<file path="config.mk">
export PLATFORM = asap7
export DESIGN_NAME = pwm_dac_stage
export DESIGN_NICKNAME = d
export VERILOG_FILES = /design/src/rtl/pwm_dac_pkg.sv /design/src/rtl/tick_prescaler.sv /design/src/rtl/pwm_dac_stage.sv
export SDC_FILE = /design/constraint.sdc
export NUM_CORES = 1
export LEC_CHECK = 0
export ABC_AREA = 1
export ABC_CLOCK_PERIOD_IN_PS = 265
export BUFFER_PORTS_ARGS = -buffer_cell BUFx3_ASAP7_75t_R
export CAP_MARGIN = 20
export CORE_AREA = 1 1 9.8 6.5
export CORNER = BC
export DETAILED_ROUTE_END_ITERATION = 12
export DIE_AREA = 0 0 10.8 7.5
export PLACE_DENSITY = 0.9
export SLEW_MARGIN = 20
export SYNTH_ARGS = -nofsm -noshare
export SYNTH_HDL_FRONTEND = slang
export SYNTH_HIERARCHICAL = 1
export SYNTH_MINIMUM_KEEP_SIZE = 0
export SYNTH_SLANG_ARGS = --single-unit
</file>
<file path="constraint.sdc">
# times in ps, capacitances in fF
create_clock -name clk -period 265 [get_ports clk]
set_clock_uncertainty 20 [all_clocks]
set_input_delay 13.25 -clock clk [delete_from_list [all_inputs] [get_ports clk]]
set_output_delay 13.25 -clock clk [all_outputs]
set_load 2 [all_outputs]
</file>
<file path="src/rtl/pwm_dac_pkg.sv">
// ---------------------------------------------------------------------------
// pwm_dac_pkg
// Shared constants and helpers for the PWM DAC output stage and its
// rate-divider sub-block.
//   DEFAULT_WIDTH    : sample / duty width in bits
//   DEFAULT_PRESCALE : clocks per PWM count
//   period_max()     : last PWM counter value (2^width - 2), so a period
//                      spans 2^width - 1 counts and full-scale duty is 100%
// ---------------------------------------------------------------------------
package pwm_dac_pkg;

    localparam int unsigned DEFAULT_WIDTH    = 8;
    localparam int unsigned DEFAULT_PRESCALE = 1;

    function automatic int unsigned period_max(input int unsigned width);
        return (32'd1 << width) - 32'd2;
    endfunction

endpackage

</file>
<file path="src/rtl/tick_prescaler.sv">
// ---------------------------------------------------------------------------
// tick_prescaler
// Rate divider: emits a one-cycle tick every PRESCALE clocks while enabled.
// The count is held at zero while disabled, so the first tick after enabling
// arrives PRESCALE clocks later (immediately for PRESCALE = 1).
// Ports:
//   clk     : system clock, rising edge
//   reset_n : asynchronous active-low reset
//   enable  : 1 = counting, 0 = counter parked at zero
//   tick    : high during the last clock of each PRESCALE-clock interval
// ---------------------------------------------------------------------------
module tick_prescaler
    import pwm_dac_pkg::*;
#(
    parameter int unsigned PRESCALE = DEFAULT_PRESCALE
) (
    input  logic clk,
    input  logic reset_n,
    input  logic enable,
    output logic tick
);

    // PRESCALE = 1 still needs a 1-bit register so the port shape is uniform
    localparam int unsigned   PW   = (PRESCALE > 1) ? $clog2(PRESCALE) : 1;
    localparam logic [PW-1:0] LAST = PW'(PRESCALE - 1);

    logic [PW-1:0] presc_q;
    logic [PW-1:0] presc_d;

    always_comb begin
        presc_d = presc_q;
        if (!enable || (presc_q == LAST)) begin
            presc_d = '0;
        end else begin
            presc_d = presc_q + PW'(1);
        end
    end

    always_ff @(posedge clk or negedge reset_n) begin
        if (!reset_n) begin
            presc_q <= '0;
        end else begin
            presc_q <= presc_d;
        end
    end

    assign tick = enable && (presc_q == LAST);

endmodule

</file>
<file path="src/rtl/pwm_dac_stage.sv">
// ---------------------------------------------------------------------------
// pwm_dac_stage
// Low-cost DAC output stage: takes samples over valid/ready, holds one
// pending sample, and loads it as the PWM duty at each period boundary.
// The single-bit pwm_out feeds an external RC filter.
// Ports:
//   clk            : system clock, rising edge
//   reset_n        : asynchronous active-low reset
//   sample_in      : unsigned sample from the waveform generator
//   sample_valid   : sample_in valid this cycle
//   sample_ready   : stage can accept a sample (no sample pending)
//   enable         : 1 = PWM running, 0 = output parked low
//   clear_underrun : pulse clearing the sticky underrun flag
//   pwm_out        : registered PWM line
//   period_start   : one-cycle pulse on the first count of each period
//   underrun       : sticky, a boundary found no sample to load
// ---------------------------------------------------------------------------
module pwm_dac_stage
    import pwm_dac_pkg::*;
#(
    parameter int unsigned WIDTH    = DEFAULT_WIDTH,
    parameter int unsigned PRESCALE = DEFAULT_PRESCALE
) (
    input  logic             clk,
    input  logic             reset_n,
    input  logic [WIDTH-1:0] sample_in,
    input  logic             sample_valid,
    output logic             sample_ready,
    input  logic             enable,
    input  logic             clear_underrun,
    output logic             pwm_out,
    output logic             period_start,
    output logic             underrun
);

    localparam logic [WIDTH-1:0] CNT_MAX = WIDTH'(period_max(WIDTH));

    logic             tick;
    logic             accept;
    logic             boundary;

    logic [WIDTH-1:0] pending_q,       pending_d;
    logic             pending_valid_q, pending_valid_d;
    logic [WIDTH-1:0] duty_q,          duty_d;
    logic [WIDTH-1:0] cnt_q,           cnt_d;
    logic             pwm_q,           pwm_d;
    logic             period_start_q,  period_start_d;
    logic             underrun_q,      underrun_d;

    tick_prescaler #(
        .PRESCALE (PRESCALE)
    ) u_prescaler (
        .clk     (clk),
        .reset_n (reset_n),
        .enable  (enable),
        .tick    (tick)
    );

    assign sample_ready = !pending_valid_q;
    assign accept       = sample_valid && !pending_valid_q;
    // tick is only ever high while enabled, so boundary implies enable
    assign boundary     = tick && (cnt_q == CNT_MAX);

    always_comb begin
        pending_d       = pending_q;
        pending_valid_d = pending_valid_q;
        duty_d          = duty_q;
        cnt_d           = cnt_q;
        underrun_d      = underrun_q;

        if (!enable) begin
            cnt_d = '0;
        end else if (tick) begin
            cnt_d = boundary ? '0 : cnt_q + WIDTH'(1);
        end

        if (accept) begin
            pending_d       = sample_in;
            pending_valid_d = 1'b1;
        end

        if (clear_underrun) begin
            underrun_d = 1'b0;
        end

        if (boundary) begin
            if (pending_valid_q) begin
                duty_d          = pending_q;
                pending_valid_d = 1'b0;
            end else if (accept) begin
                // Sample arriving exactly on the boundary skips the pending slot
                duty_d          = sample_in;
                pending_valid_d = 1'b0;
            end else begin
                // Placed after the clear so a coincident set wins
                underrun_d = 1'b1;
            end
        end else if (!enable && pending_valid_q) begin
            // Keep draining while parked so upstream never stalls
            duty_d          = pending_q;
            pending_valid_d = 1'b0;
        end

        pwm_d          = enable && (cnt_q < duty_q);
        period_start_d = boundary;
    end

    always_ff @(posedge clk or negedge reset_n) begin
        if (!reset_n) begin
            pending_q       <= '0;
            pending_valid_q <= 1'b0;
            duty_q          <= '0;
            cnt_q           <= '0;
            pwm_q           <= 1'b0;
            period_start_q  <= 1'b0;
            underrun_q      <= 1'b0;
        end else begin
            pending_q       <= pending_d;
            pending_valid_q <= pending_valid_d;
            duty_q          <= duty_d;
            cnt_q           <= cnt_d;
            pwm_q           <= pwm_d;
            period_start_q  <= period_start_d;
            underrun_q      <= underrun_d;
        end
    end

    assign pwm_out      = pwm_q;
    assign period_start = period_start_q;
    assign underrun     = underrun_q;

endmodule

</file>
<file path="asap7_excerpts/config.mk">
# Excerpt of asap7/config.mk
# The design's config.mk overrides what is set with ?=.
export DONT_USE_CELLS          = *x1p*_ASAP7* *xp*_ASAP7*
export DONT_USE_CELLS          += SDF* ICG*
export PLACE_DENSITY ?= 0.60
export MIN_ROUTING_LAYER       ?= M2
export MIN_CLK_ROUTING_LAYER   ?= M4
export MAX_ROUTING_LAYER       ?= M7
</file>
<file path="asap7_excerpts/tech.lef">
# Excerpt of asap7/lef/asap7_tech_1x_201209.lef
LAYER M2
  TYPE ROUTING ;
  DIRECTION HORIZONTAL ;
  WIDTH 0.018 ;
  PITCH 0.045 0.036 ;
END M2
LAYER M3
  TYPE ROUTING ;
  DIRECTION VERTICAL ;
  PITCH 0.036 ;
  WIDTH 0.018 ;
END M3
LAYER M4
  TYPE ROUTING ;
  DIRECTION HORIZONTAL ;
  PITCH 0.048 ;
  WIDTH 0.024 ;
END M4
LAYER M5
  TYPE ROUTING ;
  DIRECTION VERTICAL ;
  PITCH 0.048 ;
  WIDTH 0.024 ;
END M5
LAYER M6
  TYPE ROUTING ;
  DIRECTION HORIZONTAL ;
  PITCH 0.064 ;
  WIDTH 0.032 ;
END M6
LAYER M7
  TYPE ROUTING ;
  DIRECTION VERTICAL ;
  PITCH 0.064 ;
  WIDTH 0.032 ;
  TYPE ROUTING ;
  DIRECTION VERTICAL ;
END M7
# Excerpt of asap7/lef/asap7sc7p5t_28_R_1x_220121a.lef
SITE asap7sc7p5t
  CLASS CORE ;
  SIZE 0.054 BY 0.270 ;
END asap7sc7p5t
</file>
<file path="asap7_excerpts/setRC.tcl">
# Excerpt of asap7/setRC.tcl
# Resistance in kohm and capacitance in fF, per um of wire. Final timing uses extracted values instead.
set_layer_rc -layer M2 -resistance 4.62311E-02 -capacitance 1.84542E-01
set_layer_rc -layer M3 -resistance 3.63251E-02 -capacitance 1.53955E-01
set_layer_rc -layer M4 -resistance 2.03083E-02 -capacitance 1.89434E-01
set_layer_rc -layer M5 -resistance 1.93005E-02 -capacitance 1.71593E-01
set_layer_rc -layer M6 -resistance 1.18619E-02 -capacitance 1.76146E-01
set_layer_rc -layer M7 -resistance 1.25311E-02 -capacitance 1.47030E-01
set_wire_rc -signal -resistance 3.23151E-02 -capacitance 1.73323E-01
set_wire_rc -clock -resistance 5.13971E-02 -capacitance 1.44549E-01
</file>
<file path="asap7_excerpts/cells.lib">
/* Excerpt of the cell library that the flow read, with its values unchanged. It holds, for a
   selection of cell families, the type with the most instances after synthesis of the first run.
   Some cells of the worst setup path after layout of the first run are included. Some of that
   path's arcs have their delay table, with only the index points near the path's slews and loads.
   The other tables are samples, cut to their first index points. All files have the units and
   conditions of the first. Everything else is left out. */
/* asap7/lib/NLDM/asap7sc7p5t_AO_RVT_FF_nldm_211120.lib.gz */
library (asap7sc7p5t_AO_RVT_FF_nldm_211120) {
  delay_model : table_lookup;
  capacitive_load_unit (1,ff);
  leakage_power_unit : "1pW";
  time_unit : "1ps";
  voltage_unit : "1V";
  nom_temperature : 0;
  nom_voltage : 0.77;
  operating_conditions (PVT_0P77V_0C) {
    process : 1;
    temperature : 0;
    voltage : 0.77;
  }
  cell (AOI21x1_ASAP7_75t_R) {
    area : 0.11664;
    leakage_power () {
      value : 80.7926;
    }
    pin (Y) {
      direction : output;
      function : "(!A1 * !B) + (!A2 * !B)";
      max_capacitance : 23.04;
    }
    pin (A1) {
      direction : input;
      capacitance : 1.23979;
    }
    pin (A2) {
      direction : input;
      capacitance : 1.08977;
    }
    pin (B) {
      direction : input;
      capacitance : 1.24162;
    }
  }
}
/* asap7/lib/NLDM/asap7sc7p5t_INVBUF_RVT_FF_nldm_220122.lib.gz */
library (asap7sc7p5t_INVBUF_RVT_FF_nldm_211120) {
  lu_table_template (delay_template_7x7_x1) {
    variable_1 : input_net_transition;
    variable_2 : total_output_net_capacitance;
  }
  cell (INVx1_ASAP7_75t_R) {
    area : 0.04374;
    leakage_power () {
      value : 32.6162;
    }
    pin (Y) {
      direction : output;
      function : "!A";
      max_capacitance : 46.08;
    }
    pin (A) {
      direction : input;
      capacitance : 0.683716;
    }
  }
  cell (INVx3_ASAP7_75t_R) {
    area : 0.0729;
    pin (Y) {
      direction : output;
      function : "!A";
      max_capacitance : 92.16;
      timing () {
        related_pin : "A";
        timing_sense : negative_unate;
        timing_type : combinational;
        cell_rise (delay_template_7x7_x1) {
          index_1 ("20, 40, 80");
          index_2 ("1.44, 2.88, 5.76");
          values ( \
            "7.22276, 9.47072, 13.0249", \
            "9.57215, 12.661, 17.4437", \
            "12.9264, 17.0005, 23.4641" \
          );
        }
      }
    }
    pin (A) {
      direction : input;
      capacitance : 1.95945;
    }
  }
}
/* asap7/lib/NLDM/asap7sc7p5t_SIMPLE_RVT_FF_nldm_211120.lib.gz */
library (asap7sc7p5t_SIMPLE_RVT_FF_nldm_250407) {
  lu_table_template (delay_template_7x7) {
    variable_1 : input_net_transition;
    variable_2 : total_output_net_capacitance;
  }
  power_lut_template (power_template_7x7) {
    variable_1 : input_transition_time;
    variable_2 : total_output_net_capacitance;
  }
  cell (AND3x2_ASAP7_75t_R) {
    area : 0.10206;
    pin (Y) {
      direction : output;
      function : "(A * B * C)";
      max_capacitance : 92.16;
      timing () {
        related_pin : "B";
        timing_sense : positive_unate;
        timing_type : combinational;
        cell_rise (delay_template_7x7) {
          index_1 ("5, 10, 20");
          index_2 ("1.44, 2.88");
          values ( \
            "20.4906, 23.4198", \
            "21.4611, 24.3906", \
            "23.4622, 26.3911" \
          );
        }
      }
    }
    pin (A) {
      direction : input;
      capacitance : 0.654126;
    }
    pin (B) {
      direction : input;
      capacitance : 0.612335;
    }
    pin (C) {
      direction : input;
      capacitance : 0.645518;
    }
  }
  cell (NAND2x1_ASAP7_75t_R) {
    area : 0.08748;
    cell_leakage_power : 73.0228;
    leakage_power () {
      value : 73.0228;
    }
    pin (Y) {
      direction : output;
      function : "(!A) + (!B)";
      max_capacitance : 46.08;
    }
    pin (A) {
      direction : input;
      capacitance : 1.07898;
    }
    pin (B) {
      direction : input;
      capacitance : 1.08055;
    }
  }
  cell (NAND2x2_ASAP7_75t_R) {
    area : 0.1458;
    pin (Y) {
      direction : output;
      function : "(!A) + (!B)";
      max_capacitance : 92.16;
      timing () {
        related_pin : "B";
        timing_sense : negative_unate;
        timing_type : combinational;
        cell_rise (delay_template_7x7) {
          index_1 ("10, 20");
          index_2 ("11.52, 23.04");
          values ( \
            "21.8378, 37.182", \
            "25.23, 40.6147" \
          );
        }
        cell_fall (delay_template_7x7) {
          index_1 ("20, 40, 80");
          index_2 ("5.76, 11.52");
          values ( \
            "13.9841, 20.1783", \
            "17.5801, 25.558", \
            "21.7986, 32.4248" \
          );
        }
      }
    }
    pin (A) {
      direction : input;
      capacitance : 2.09909;
    }
    pin (B) {
      direction : input;
      capacitance : 2.22176;
    }
  }
  cell (NAND3x1_ASAP7_75t_R) {
    area : 0.16038;
    pin (Y) {
      direction : output;
      function : "(!A) + (!B) + (!C)";
      max_capacitance : 46.08;
      timing () {
        related_pin : "A";
        timing_sense : negative_unate;
        timing_type : combinational;
        cell_rise (delay_template_7x7) {
          index_1 ("10, 20");
          index_2 ("0.72, 1.44");
          values ( \
            "8.72899, 10.8343", \
            "11.1919, 13.8669" \
          );
        }
      }
    }
    pin (A) {
      direction : input;
      capacitance : 1.42068;
    }
    pin (B) {
      direction : input;
      capacitance : 1.38196;
    }
    pin (C) {
      direction : input;
      capacitance : 1.33341;
    }
  }
  cell (NOR2x1_ASAP7_75t_R) {
    area : 0.08748;
    cell_leakage_power : 45.8729;
    leakage_power () {
      value : 45.8729;
    }
    pin (Y) {
      direction : output;
      function : "(!A * !B)";
      max_capacitance : 46.08;
      timing () {
        related_pin : "B";
        timing_sense : negative_unate;
        timing_type : combinational;
        cell_fall (delay_template_7x7) {
          index_1 ("20, 40");
          index_2 ("0.72, 1.44, 2.88");
          values ( \
            "8.81029, 11.4265, 15.6103", \
            "11.1162, 14.5169, 20.0074" \
          );
        }
      }
      internal_power () {
        related_pin : "B";
        rise_power (power_template_7x7) {
          index_1 ("5, 10, 20");
          index_2 ("0.72, 1.44");
          values ( \
            "0.582777, 0.596245", \
            "0.567803, 0.578972", \
            "0.565157, 0.570824" \
          );
        }
      }
    }
    pin (A) {
      direction : input;
      capacitance : 1.08944;
    }
    pin (B) {
      direction : input;
      capacitance : 1.10419;
    }
  }
}
/* asap7/lib/NLDM/asap7sc7p5t_SEQ_RVT_FF_nldm_220123.lib */
library (asap7sc7p5t_SEQ_RVT_FF_nldm_220123) {
  lu_table_template (delay_template_7x7) {
    variable_1 : input_net_transition;
    variable_2 : total_output_net_capacitance;
  }
  power_lut_template (passive_power_template_7x1) {
    variable_1 : input_transition_time;
  }
  cell (DFFASRHQNx1_ASAP7_75t_R) {
    area : 0.37908;
    leakage_power () {
      value : 190.671;
    }
    pin (QN) {
      direction : output;
      function : "IQN";
      max_capacitance : 46.08;
      timing () {
        related_pin : "CLK";
        timing_sense : non_unate;
        timing_type : rising_edge;
        cell_rise (delay_template_7x7) {
          index_1 ("10, 20, 40");
          index_2 ("5.76, 11.52");
          values ( \
            "57.5094, 74.0094", \
            "60.2201, 76.7139", \
            "64.1477, 80.6348" \
          );
        }
      }
    }
    pin (CLK) {
      direction : input;
      capacitance : 0.503152;
      internal_power () {
        when : "(!D * !RESETN * !SETN * !QN)";
        rise_power (passive_power_template_7x1) {
          index_1 ("5, 10");
          values ( \
            "0.3345, 0.32966" \
          );
        }
      }
    }
    pin (D) {
      direction : input;
      capacitance : 0.623429;
    }
    pin (RESETN) {
      direction : input;
      capacitance : 0.802909;
    }
    pin (SETN) {
      direction : input;
      capacitance : 1.16446;
    }
    ff (IQN,IQNN) {
      clear : "!SETN";
      clocked_on : "CLK";
      next_state : "!D";
      preset : "!RESETN";
    }
  }
}
</file>
Yosys cells after proc, flatten, opt, wreduce, memory -nomap -nowiden:

Index checks and enable logic that the tools add are counted.

* muxes and demuxes: 17
* magnitude comparators: 1
* bitwise operators: 1
* equal/unequal tests: 3
* reductions and logical operators: 10
* add/sub/neg operators: 2

Operators with widths (number)
* 8-bit two-way mux: 7
* 1-bit two-way mux: 10
* 8-bit by 1-bit adder with 8-bit output, second input constant: 1
* 8-bit == test, second input constant: 1
* 8-bit < comparator: 1
* 1-bit logical AND: 5
* 3-bit by 2-bit != test with 1-bit output, second input constant: 1
* 1-bit zero test: 2
* 2-bit by 1-bit != test with 1-bit output, second input constant: 1
* 2-bit AND reduction: 1
* 2-bit nonzero test: 1
* 1-bit adder, second input constant: 1
* 1-bit logical OR: 1
* 1-bit inverter: 1

* register bits after elaboration: 29

Longest topological paths before layout:

Gate-level depths: netlist of the first run.

* word-level depth: 6
* mapped depth: 8
* gate-level depth less buffers: 8

Cells and area by module:

Netlist of the first run, hierarchy kept.

By module, submodules not included
* pwm_dac_stage: instances 1, area each 26.856 um^2, cells each 197, seq. area each 10.614 um^2
* tick_prescaler: instances 1, area each 0.146 um^2, cells each 1, seq. area each 0.000 um^2

Least setup slack after synthesis of the first run:

Ideal clock, no wire load.

* path type: register -> register
* from: register cnt_q[7]
* to: register cnt_q[3]
* arrival time: 165.8 ps
* required time: 230.2 ps
* cell stages (with the launch flop): 8
* clock period less this slack: 200.5 ps
* slack: 64.5 ps
* path through: DFFASRHQNx1 INVx2 NAND3x1 NOR2x1 NAND2x2 NAND2x2 INVx3 AND3x2

* word-level cells in the longest chain between the ends: 5

Ends and longest elaborated chain
* start, declared: RTL line pwm_dac_stage.sv:45 `logic [WIDTH-1:0] cnt_q, cnt_d;`
* start signal, assigned: RTL line pwm_dac_stage.sv:121 `cnt_q <= cnt_d;`
* 8-bit == test: RTL line pwm_dac_stage.sv:62 `assign boundary = tick && (cnt_q == CNT_MAX);`
* 1-bit logical AND: RTL line pwm_dac_stage.sv:62
* 8-bit two-way mux: RTL line pwm_dac_stage.sv:74 `cnt_d = boundary ? '0 : cnt_q + WIDTH'(1);`
* 8-bit two-way mux: RTL line pwm_dac_stage.sv:73 `end else if (tick) begin`
* 8-bit two-way mux: RTL line pwm_dac_stage.sv:71 `if (!enable) begin`

Every way passes these cells. The select of a mux whose other input is x is not followed.
A chain may end at the register's enable or synchronous reset.

Worst setup path after layout of the first run:

Ends and elaborated chain as after synthesis.

Cells and area after synthesis of the first run, for the excerpt's cell types:

Instances and area
* INVx1: number 29, total area 1.268 um^2
* DFFASRHQNx1: number 28, total area 10.614 um^2
* NOR2x1: number 27, total area 2.362 um^2
* NAND2x1: number 22, total area 1.925 um^2
* AOI21x1: number 20, total area 2.333 um^2
* NAND3x1: number 10, total area 1.604 um^2
* AND3x2: number 3, total area 0.306 um^2
* NAND2x2: number 2, total area 0.292 um^2
* INVx3: number 1, total area 0.073 um^2
* types not in the excerpt (21): number 56, total area 6.226 um^2
* all cells: number 198, total area 27.002 um^2

Slew, load and delay along the final worst setup path of the first run:

Loads are pin plus wire capacitance. Wire resistance can move a delay away from a plain table lookup.

* path type: register -> register
* launch clock arrival: 38.1 ps

Arc by arc
* DFFASRHQNx1: pins CLK to QN, edge in and out rise to rise, wire delay to the input 0.0 ps, input transition 33.5 ps, fanout 6, load capacitance 6.25 fF, arc delay 64.1 ps, output arrival 102.3 ps
* INVx2: pins A to Y, edge in and out rise to fall, wire delay to the input 0.3 ps, input transition 47.6 ps, fanout 2, load capacitance 2.78 fF, arc delay 12.8 ps, output arrival 115.4 ps
* NAND3x1: pins A to Y, edge in and out fall to rise, wire delay to the input 0.3 ps, input transition 16.9 ps, fanout 1, load capacitance 1.13 fF, arc delay 11.8 ps, output arrival 127.6 ps
* NOR2x1: pins B to Y, edge in and out rise to fall, wire delay to the input 0.0 ps, input transition 22.8 ps, fanout 1, load capacitance 2.28 fF, arc delay 14.3 ps, output arrival 141.9 ps
* NAND2x2: pins B to Y, edge in and out fall to rise, wire delay to the input 0.2 ps, input transition 17.2 ps, fanout 10, load capacitance 14.25 fF, arc delay 26.9 ps, output arrival 168.9 ps
* NAND2x2: pins B to Y, edge in and out rise to fall, wire delay to the input 2.5 ps, input transition 50.7 ps, fanout 5, load capacitance 6.42 fF, arc delay 19.5 ps, output arrival 190.9 ps
* INVx3: pins A to Y, edge in and out fall to rise, wire delay to the input 0.5 ps, input transition 27.1 ps, fanout 4, load capacitance 3.87 fF, arc delay 11.9 ps, output arrival 203.3 ps
* AND3x2: pins B to Y, edge in and out rise to rise, wire delay to the input 0.5 ps, input transition 15.0 ps, fanout 1, load capacitance 0.71 fF, arc delay 21.0 ps, output arrival 224.7 ps

* arrival time: 224.7 ps
* required time: 270.6 ps
* slack: 45.8 ps

==> metrics.md, run 1 <==
| Metric | Value |
|---|---|
| Status | complete, no violations |
| CP delay by family, top | simple AND/OR/NAND/NOR gates |
| CP Capture Type | flop |
| # Max-Cap Violations | 0 |
| Final Cycle Share | 82.7% |
| Remaining antenna violation count | 0 |
| Leak Pwr | ~16 nW |
| CTS Buf Count | 3 |
| Tot GR Track Use | 8.27% |
| Register area share after synthesis | 39.3% |
| Crit path time final | 219 ps |
| Cell chain of the critical path | INVx2, NAND3x1, NOR2x1, NAND2x2, NAND2x2, INVx3, AND3x2 |
| Required time of the worst setup path | 271 ps |
| Clock sink count | 28 |
| Antenna fix cells | 0 |
| Fin. Hold Viols | 0 |
| Std-Cell Rows | 20 |
| M2 Use GR | 19.9% |
| Least-Margin Pin Slew | 92.3 ps |
| Via count | 1932 |
| Slew headroom | 71.2% |
| Clk root buf | BUFx2 |
| Fraction of layout cells with a size suffix above 1 | 31.0% |
| M4 usage | 2.99% |
| H-tree levels | 1 |
| CP Data Arrival Time | between 200 and 250 ps |
| Synth Flop Type | DFFASRHQNx1 |
| First DRT Iteration DRCs | 19 |
| Area occupied by multi-input gates | 14.0 um^2 |
| Mapped Avg Cell Area | 0.136 um^2 |
| TritonCTS clock tree | done |
| IO Count | 17 |
| Largest net degree at the start of global routing | 29 |
| RSZ-0062 raised after global routing | no |
| Vias in the first global route | 1849 |
| Core footprint | 47.2 um^2 |
| Final setup fails | 0 |
| WS Path Type | flop to flop |
| Crit path buffers/inverters | 2 |
| Die H | approximately 7.5 um |
| Worst path most repeated cell | NAND2x2 |
| Async SR Flop Fraction | 100% |
| Routed vias/inst | 5.96 |
| Global-route wire length before repair | between 800 and 900 um |
| Synthesized area | 27.0 um^2 |
| Pre-CTS setup slack | 53.5 ps |
| Post-route DRC | 0 |
| Buffers on Ports | 16 |
| Clock Path Buffers | 2 |
| Final worst slack | 45.8 ps |
| Placed Area | 30.2 um^2 |
| Final Cell Area | 33.6 um^2 |
| Clk slew on worst S/H paths | about 34 ps |
| Peak supply drop | 4660 uV |
| FF+latch count, synth | 28 |
| Global Route M3 Usage | 16.4% |
| Grt ovf | 0 |
| Initial core utilization | 57.2% |
| DRT Pass-1 Iters | 3 |
| Fmax | about 4.6 GHz |
| Area share of the largest cell type after synthesis | 39.3% |
| Final non-filler cell total | 324 |
| Count of different cell masters after synthesis | 30 |
| Startpoint class of the critical path | flop |
| Setup TNS | 0 ps |
| Top area cells in the synthesized netlist | DFFASRHQNx1 (39%), NOR2x1 (8.7%), AOI21x1 (8.6%) |
| Wire length per cell | ~1.6 um |
| Area grow syn2layout | 24.6% |
| Max-slew violations | 0 |
| Ys Warns | 33 |
| Layout fillers | 236 |
| Hold Path Class | primary input to flop |
| DP Cell Count | 277 |
| CP max-delay cell | DFFASRHQNx1 |
| Die Width | 10.8 um |
| Post-CTS sizing | 0 |
| Nets@finish | 299 |
| Synth area leader | DFFASRHQNx1 |
| DPL Wire Length | 360 um |
| Gr busiest metal | M2 |
| Final Power | about 0.44 mW |
| GP Congestion | 0.534 |
| Routed WL | 505 um |
| Power density cells | 13200 nW/um^2 |
| CP max FO | 10 |
| Worst skew pair latency | 39 ps |
| Max incr delay on CP | 64 ps |
| Die area | 81.0 um^2 |
| Cells after Synth | 198 |
| Storage element area | 10.6 um^2 |
layout by cell type, fill, tap and decap left out, types with 3 or more instances in the layout:
cell,n
DFFASRHQNx1,28
MAJx2,3
AO21x1,12
TIEHIx1,28
BUFx2,47
INVx1,29
NAND3x1,10
NOR2x1,27
AND3x2,3
BUFx3,19
OAI21x1,13
AOI21x1,20
INVx2,3
NAND2x1,22
cells by family after synthesis:
logic type | share of synthesized area [%]
fa+ha+maj | 1.46
other cells | 0.162
compound gates | 19.3
buf+inv | 8.59
xor+xnor | 2.38
flops | 39.3
simple gates | 28.8
power breakdown:
group          switching, mW  internal (mW)
Combinational          0.102         0.0859
Clock                 0.0461         0.0156
Sequential            0.0279          0.166
Total                  0.176          0.268
per-layer routing:
metal	up-vias	wire length (um)
M1	768	-
M2	1029	193
M3	120	246
M4	15	56
M5	0	9
M6	0	0
M7	-	0
path summary, 6_finish.rpt:
kind	from	end	slack (ps)	cells after the start
worst max-delay path	cnt_q[7]	cnt_q[3]	46	7
worst min-delay path	sample_in[4]	pending_q[4]	0.8	5
worst max register to register	cnt_q[7]	cnt_q[3]	46	7
worst min register to register	duty_q[1]	duty_q[1]	30	3
max in group asynchronous	reset_n	pending_q[4]	194	5
min in group asynchronous	reset_n	pwm_out	9	5
state kept, by name (all words and copies together) (netlist names):
name / count
underrun: 1
pending_valid_q: 1
pending_q: 8
cnt_q: 8
duty_q: 8
period_start: 1
pwm_out: 1
final cells by class:
| class | count | area share, % |
|---|---|---|
| clock buffer | 3 | 0.650 |
| inverter | 33 | 4.51 |
| multi-input combinational | 129 | 41.7 |
| sequential | 28 | 31.6 |
| tap | 40 | 3.47 |
| tie | 28 | 3.64 |
| timing repair buffer | 63 | 14.5 |
synth_stat cells, types with 2 or more instances:
cell type and n:
NAND2x1 22, NAND3x1 10, AND3x1 2, BUFx3 2
XOR2x2 2, INVx1 29, XNOR2x2 2, MAJx2 3
INVx2 3, AND2x4 2, AOI21x1 20, AND3x2 3
NOR2x1 27, OAI21x1 13, DFFASRHQNx1 28, NAND2x2 2
BUFx6f 3, NOR2x2 2, AO21x1 12
what timing repair did:
item,CTS,global route
hold endpoints to repair,55,2
hold buffers,42,2
setup buffers,0,0
stage by stage:
step           util, %  hold slack [ps]
2_1_floorplan        -            -23.7
3_3_place_gp      64.0           -0.220
3_5_place_dp      64.0           -0.317
4_1_cts           70.9           0.0981
5_1_grt           71.2            0.406
6_report          71.2            0.783
worst min-delay path, cell delays in order:
cell	delay, ps
BUFx2	11
BUFx3	11
BUFx2	13
AO21x1	14
BUFx2	13
No activity file was read; power rests on OpenSTA's default activity.
==> run 2: changes to the inputs <==
--- a/config.mk
+++ b/config.mk
@@ -6,14 +6,14 @@
 export NUM_CORES = 1
 export LEC_CHECK = 0
 export ABC_AREA = 1
-export ABC_CLOCK_PERIOD_IN_PS = 265
+export ABC_CLOCK_PERIOD_IN_PS = 180
 export BUFFER_PORTS_ARGS = -buffer_cell BUFx3_ASAP7_75t_R
 export CAP_MARGIN = 20
-export CORE_AREA = 1 1 9.8 6.5
+export CORE_AREA = 1 1 10.3 6.8
 export CORNER = BC
 export DETAILED_ROUTE_END_ITERATION = 12
-export DIE_AREA = 0 0 10.8 7.5
-export PLACE_DENSITY = 0.9
+export DIE_AREA = 0 0 11.3 7.8
+export PLACE_DENSITY = 0.85
 export SLEW_MARGIN = 20
 export SYNTH_ARGS = -nofsm -noshare
 export SYNTH_HDL_FRONTEND = slang
==> constraint.sdc (replaced) <==
# times in ps, capacitances in fF
create_clock -name clk -period 180 [get_ports clk]
set_clock_uncertainty 20 [all_clocks]
set_input_delay 9 -clock clk [delete_from_list [all_inputs] [get_ports clk]]
set_output_delay 9 -clock clk [all_outputs]
set_load 2 [all_outputs]
==> run 2 against run 1 <==
Compared with the run above: the flow now finishes with violations (setup timing); core utilization is 0.48 points higher; combinational power is 61% higher; first-iteration DRC count is 26% lower; sequential power is 47% higher; cell area is 12% higher; critical path type unchanged; critical endpoint is now duty_q[5]; largest cell class unchanged; highest routed layer unchanged.
==> metrics.md, run 2 (synthesized netlist as in run 1, its figures left out) <==
| Metric | Value |
|---|---|
| Die H | 7.80 um (was 7.50 um) |
| H-tree levels | 1 (unchanged) |
| Layout fillers | 263 (was 236) |
| Grt ovf | 0 (unchanged) |
| Die Width | 11.3 um (was 10.8 um) |
| Fmax | 5.18 GHz (was 4.56 GHz) |
| First DRT Iteration DRCs | 14 (was 19) |
| GP Congestion | 0.515 (was 0.534) |
| Area grow syn2layout | 39.0% (was 24.6%) |
| Wire length per cell | 1.53 um (was 1.56 um) |
| Status | complete, but fails checks (was complete, no violations) |
| Power density cells | 18100 nW/um^2 (was 13200 nW/um^2) |
| Leak Pwr | 20.4 nW (was 15.7 nW) |
| Max-slew violations | 0 (unchanged) |
| # Max-Cap Violations | 0 (unchanged) |
| Routed WL | 556 um (was 505 um) |
| Routed vias/inst | 5.81 (was 5.96) |
| Required time of the worst setup path | 185 ps (was 271 ps) |
| Initial core utilization | 51.6% (was 57.2%) |
| Core footprint | 52.4 um^2 (was 47.2 um^2) |
| CTS Buf Count | 3 (unchanged) |
| Clock Path Buffers | 2 (unchanged) |
| Slew headroom | 71.0% (was 71.2%) |
| TritonCTS clock tree | done (unchanged) |
| Setup TNS | -160 ps (was 0 ps) |
| Gr busiest metal | M2 (unchanged) |
| Via count | 2114 (was 1932) |
| DPL Wire Length | 380 um (was 360 um) |
| Clk slew on worst S/H paths | 33 ps (was 34 ps) |
| Post-route DRC | 0 (unchanged) |
| Die area | 88.1 um^2 (was 81.0 um^2) |
| M2 Use GR | 19.9% (about the same) |
| Worst r2r src | cnt_q[7] (unchanged) |
| WS Path Type | flop to flop (unchanged) |
| Antenna fix cells | 0 (unchanged) |
| Most common cell after layout, fill and taps aside | BUFx2 (unchanged) |
| M4 usage | 2.04% (was 2.99%) |
| Tot GR Track Use | 8.49% (was 8.27%) |
| Hold Path Class | primary input to asynchronous set/reset pin (was primary input to flop) |
| Peak supply drop | 6800 uV (was 4660 uV) |
| Final setup fails | 16 (was 0) |
| Startpoint class of the critical path | flop (unchanged) |
| RSZ-0062 raised after global routing | yes (was no) |
| Hold slack | 4.79 ps (was 0.783 ps) |
| Final Cycle Share | 107% (was 82.7%) |
| Critical path origin | cnt_q[7] (unchanged) |
| CP Data Arrival Time | 198 ps (was 225 ps) |
| Std-Cell Rows | 21 (was 20) |
| Final worst slack | -13.0 ps (was 45.8 ps) |
| Fin. Hold Viols | 0 (unchanged) |
| Buffers on Ports | 16 (unchanged) |
| Global Route M3 Usage | 17.5% (was 16.4%) |
| Largest net degree at the start of global routing | 29 (unchanged) |
| Global-route wire length before repair | 942 um (was 861 um) |
| Least-Margin Pin Slew | 92.7 ps (was 92.3 ps) |
| Worst skew pair latency | 38 ps (was 39 ps) |
| CP max FO | 5 (was 10) |
| Failing checks | setup timing |
| Crit path time final | 193 ps (was 219 ps) |
| DRT Pass-1 Iters | 2 (was 3) |
| Clock sink count | 28 (unchanged) |
| Nets@finish | 337 (was 299) |
| Vias in the first global route | 2064 (was 1849) |
| Remaining antenna violation count | 0 (unchanged) |
| IO Count | 17 (unchanged) |
| CP Capture Type | flop (unchanged) |
| Most frequent cells in the layout | BUFx2 (50), BUFx3 (48), INVx1 (28), DFFASRHQNx1 (28), TIEHIx1 (28) (was BUFx2 (47), INVx1 (29), DFFASRHQNx1 (28), TIEHIx1 (28), NOR2x1 (27)) |
| Fraction of layout cells with a size suffix above 1 | 40.4% (was 31.0%) |
| Clk root buf | BUFx2 (unchanged) |
| Regs by FF count | cnt_q: 8 flops, duty_q: 8 flops, pending_q: 8 flops (unchanged) |
run 2: cell types whose count changed in the layout (fill, tap and decap cells not counted):
cell	change
INVx3	+1
BUFx2	+3
BUFx6f	+5
BUFx3	+29
INVx1	-1
NOR2x2	+3
NOR2x1	-2
NAND2x2	+1
NAND2x1	-1
run 2: timing repair:
| item | in CTS | in global routing |
|---|---|---|
| gates cloned | 2 | 0 |
| setup buffers | 10 | 2 |
| pin swaps | 9 | 13 |
| resized for setup | 4 | 5 |
| setup endpoints to repair | 17 | 18 |
| hold endpoints to repair | 55 | 0 |
| hold buffers | 47 | 0 |
run 2: worst paths after layout:
check,endpoint,slack (ps),depth (start not counted)
max,duty_q[5],-13,6
min,cnt_q[4],5,5
max reg2reg,duty_q[5],-13,6
min reg2reg,underrun,20,1
max in group asynchronous,pending_q[0],112,5
min in group clk,cnt_q[1],5,6
run 2: cell type report:
| type | count | area [um^2] | share of cell area, % |
|---|---|---|---|
| Timing Repair Buffer | 100 | 8.35 | 22.3 |
| Sequential cell | 28 | 10.6 | 28.3 |
| Inverter | 33 | 1.55 | 4.12 |
| Clock buffer | 3 | 0.219 | 0.583 |
| Multi-Input combinational cell | 130 | 14.3 | 38.2 |
| Tie cell | 28 | 1.22 | 3.26 |
| Tap cell | 42 | 1.22 | 3.26 |
run 2: report_power, final:
group	internal (mW)	total [mW]	switching (mW)
registers	0.244	0.286	0.0415
logic	0.146	0.302	0.156
clock network	0.0230	0.0911	0.0681
run 2: through the flow:
step                instances  setup slack, ps  area, um^2  power [mW]  utilization, %
finish                    364            -13.0        37.5       0.679            71.7
global route              364            -18.6        37.5       0.702            71.7
CTS                       362            -11.7        37.0       0.674            70.8
detailed placement        300            -11.7        32.2       0.543            61.5
global placement          300            -7.66        32.2       0.538            61.5
floorplan                 225            -17.9        28.2       0.495               -
run 2: layer usage:
metal | wire, um | vias up
M1 | - | 845
M2 | 220 | 1150
M3 | 267 | 107
M4 | 55 | 12
M5 | 13 | 0
M6 | 0 | 0
M7 | 0 | -
run 2: worst max-delay path, stage by stage (launching register included):
cell and delay [ps]:
DFFASRHQNx1 60, BUFx3 22, OR3x1 21, OAI21x1 16
BUFx6f 18, AOI21x1 9, AOI21x1 11
==> run 3: changes to the inputs <==
--- a/config.mk
+++ b/config.mk
@@ -13,7 +13,9 @@
 export CORNER = BC
 export DETAILED_ROUTE_END_ITERATION = 12
 export DIE_AREA = 0 0 11.3 7.8
+export GPL_ROUTABILITY_DRIVEN = 0
 export PLACE_DENSITY = 0.85
+export SETUP_SLACK_MARGIN = 50.0
 export SLEW_MARGIN = 20
 export SYNTH_ARGS = -nofsm -noshare
 export SYNTH_HDL_FRONTEND = slang
==> run 3 against run 2 <==
Compared with the run above: the run still ends with setup timing unresolved; cell count increased by 1.4%; largest cell class unchanged; combinational power increased by 2%; global-route usage increased by 0.24 points; highest routed layer unchanged; critical endpoint is now cnt_q[5]; die area unchanged; cell area increased by 2.8%; critical path depth unchanged; maximum frequency decreased by 0.64%; flip-flop and latch count unchanged.
==> metrics.md, run 3 (synthesized netlist as in run 1, its figures left out) <==
| Metric | Value |
|---|---|
| DRT Pass-1 Iters | 3 (was 2) |
| Largest net degree at the start of global routing | 29 (unchanged) |
| Hold Path Class | primary input to flop (was primary input to asynchronous set/reset pin) |
| Power density cells | 17900 nW/um^2 (was 18100 nW/um^2) |
| Peak supply drop | 5530 uV (was 6800 uV) |
| Crit path time final | 194 ps (was 193 ps) |
| Grt ovf | 0 (unchanged) |
| Post-route DRC | 0 (unchanged) |
| Switching pwr | 0.275 mW (was 0.266 mW) |
| Slew headroom | 70.7% (was 71.0%) |
| Final Cycle Share | 108% (was 107%) |
| Fin. Hold Viols | 0 (unchanged) |
| DP Cell Count | 300 (unchanged) |
| Buffers on Ports | 16 (unchanged) |
| # Max-Cap Violations | 0 (unchanged) |
| CP max-delay cell | DFFASRHQNx1 (unchanged) |
| CTS Buf Count | 3 (unchanged) |
| Final non-filler cell total | 369 (was 364) |
| Status | complete, but fails checks (unchanged) |
| Clk pwr share | 13.2% (was 13.4%) |
| Die H | 7.80 um (unchanged) |
| H-tree levels | 1 (unchanged) |
| Max-slew violations | 0 (unchanged) |
| CP delay by family, top | simple AND/OR/NAND/NOR gates (was flip-flops) |
| Std-Cell Rows | 21 (unchanged) |
| Switch share | 39.8% (was 39.1%) |
| CP Data Arrival Time | 201 ps (was 198 ps) |
| Final setup fails | 17 (was 16) |
| Die Width | 11.3 um (unchanged) |
| Antenna fix cells | 0 (unchanged) |
| Routed vias/inst | 5.85 (was 5.81) |
| Clk root buf | BUFx2 (unchanged) |
| IO Count | 17 (unchanged) |
| Most frequent cells in the layout | BUFx2 (55), BUFx3 (45), INVx1 (28), DFFASRHQNx1 (28), TIEHIx1 (28) (was BUFx2 (50), BUFx3 (48), INVx1 (28), DFFASRHQNx1 (28), TIEHIx1 (28)) |
| Comb power frac | 44.7% (was 44.5%) |
| RSZ-0062 raised after global routing | yes (unchanged) |
| Worst skew pair latency | 39 ps (was 38 ps) |
| Initial core utilization | 51.6% (unchanged) |
| Worst path most repeated cell | NAND2x1 (was AOI21x1) |
| Area occupied by multi-input gates | 15.0 um^2 (was 14.3 um^2) |
| Final Power | 0.691 mW (was 0.679 mW) |
| Routed length on M2 | 224 um (was 220 um) |
| Placed Area | 32.4 um^2 (was 32.2 um^2) |
| Clock Path Buffers | 2 (unchanged) |
| Required time of the worst setup path | 187 ps (was 185 ps) |
| CP max FO | 5 (unchanged) |
| Int Power | 0.416 mW (was 0.413 mW) |
| Clk slew on worst S/H paths | 34 ps (was 33 ps) |
| Final worst slack | -14.3 ps (was -13.0 ps) |
| Least-Margin Pin Slew | 93.7 ps (was 92.7 ps) |
| Storage element area | 10.6 um^2 (unchanged) |
| CP Capture Type | flop (unchanged) |
| Reg power frac | 42.1% (about the same) |
| M3 WL post-DR | 304 um (was 267 um) |
| Area grow syn2layout | 42.9% (was 39.0%) |
| Clock sink count | 28 (unchanged) |
| Nets@finish | 342 (was 337) |
| Pre-CTS setup slack | -12.1 ps (was -11.7 ps) |
| Regs by FF count | cnt_q: 8 flops, duty_q: 8 flops, pending_q: 8 flops (unchanged) |
| Most common cell after layout, fill and taps aside | BUFx2 (unchanged) |
| Global-route wire length before repair | 965 um (was 942 um) |
| Final core utilization | 73.7% (was 71.7%) |
| Core footprint | 52.4 um^2 (unchanged) |
| Layout fillers | 267 (was 263) |
| Cell chain of the critical path | INVx1, AND3x1, NAND2x1, NOR2x1, NAND2x1, AOI21x1 (was BUFx3, OR3x1, OAI21x1, BUFx6f, AOI21x1, AOI21x1) |
| Final Cell Area | 38.6 um^2 (was 37.5 um^2) |
| First DRT Iteration DRCs | 60 (was 14) |
| Remaining antenna violation count | 0 (unchanged) |
| Failing checks | setup timing (unchanged) |
| Max incr delay on CP | 56 ps (was 60 ps) |
| Leak Pwr | 21.6 nW (was 20.4 nW) |
| Fraction of layout cells with a size suffix above 1 | 43.4% (was 40.4%) |
| Via count | 2159 (was 2114) |
| Fmax | 5.15 GHz (was 5.18 GHz) |
| Startpoint class of the critical path | flop (unchanged) |
| WS Path Type | flop to flop (unchanged) |
| Tot GR Track Use | 8.72% (was 8.49%) |
| DPL Wire Length | 393 um (was 380 um) |
| Wire length per cell | 1.60 um (was 1.53 um) |
| Routed WL | 591 um (was 556 um) |
| Crit path buffers/inverters | 1 (was 2) |
| Die area | 88.1 um^2 (unchanged) |
| TritonCTS clock tree | done (unchanged) |
| M4 routed WL | 52 um (was 55 um) |
| Vias in the first global route | 2141 (was 2064) |
==> run 3: cell count changes in the layout (fill, tap and decap cells not counted), sizes merged <==
cell and delta:
BUF +4, AND2 +1
==> run 3: final timing paths <==
path,to,from,slack (ps),cells past startpoint
setup / recovery,cnt_q[5],cnt_q[0],-14,6
max in group asynchronous,duty_q[4],reset_n,111,5
hold / removal,pending_valid_q,sample_valid,4,6
hold reg to reg,duty_q[1],duty_q[1],30,3
setup reg to reg,cnt_q[5],cnt_q[0],-14,6
min in group asynchronous,pwm_out,reset_n,6,5
==> run 3: repair_timing <==
item,in CTS,in global routing
gates resized for setup,8,8
hold buffers,52,0
endpoints found under the setup margin,32,32
pin swaps,10,3
gates cloned,2,0
hold endpoints to repair,55,0
setup buffers,8,4
==> run 3: cell type report <==
type | count | share of cell area, %
multi-input combinational | 131 | 38.9
sequential | 28 | 27.5
timing repair buffer | 104 | 22.7
inverter | 33 | 4.04
tap | 42 | 3.17
tie | 28 | 3.17
clock buffer | 3 | 0.567
==> run 3: power by group through the flow <==
stage	sequential, mW	clock (mW)	combinational, mW
detailed placement	0.290	0	0.253
global placement	0.290	0	0.249
global route	0.293	0.0979	0.322
finish	0.291	0.0913	0.309
CTS	0.286	0.0923	0.293
floorplan	0.287	0	0.211
==> run 3: per-layer routing <==
layer | vias to the layer above | global-route usage, % | part of all wire [%]
M2 | 1184 | 19.8 | 38
M1 | 856 | - | -
M5 | 0 | 1.25 | 1.7
M4 | 15 | 2.36 | 8.8
M6 | 0 | 0 | 0
M3 | 104 | 19.0 | 51
M7 | - | 0 | 0
==> run 3: worst register-to-register path: cells and delay by family (launching register included) <==
kind            cells  stage delay (ps)
compound gates      1               10
simple gates        4               73
buf+inv             1               24
flops               1               56
==> run 3: stage by stage <==
stage	hold slack, ps	TNS (ps)
finish	4.01	-172
global route	3.12	-256
CTS	1.88	-153
detailed placement	-4.51	-130
global placement	-4.88	-66.2
floorplan	-27.9	-225
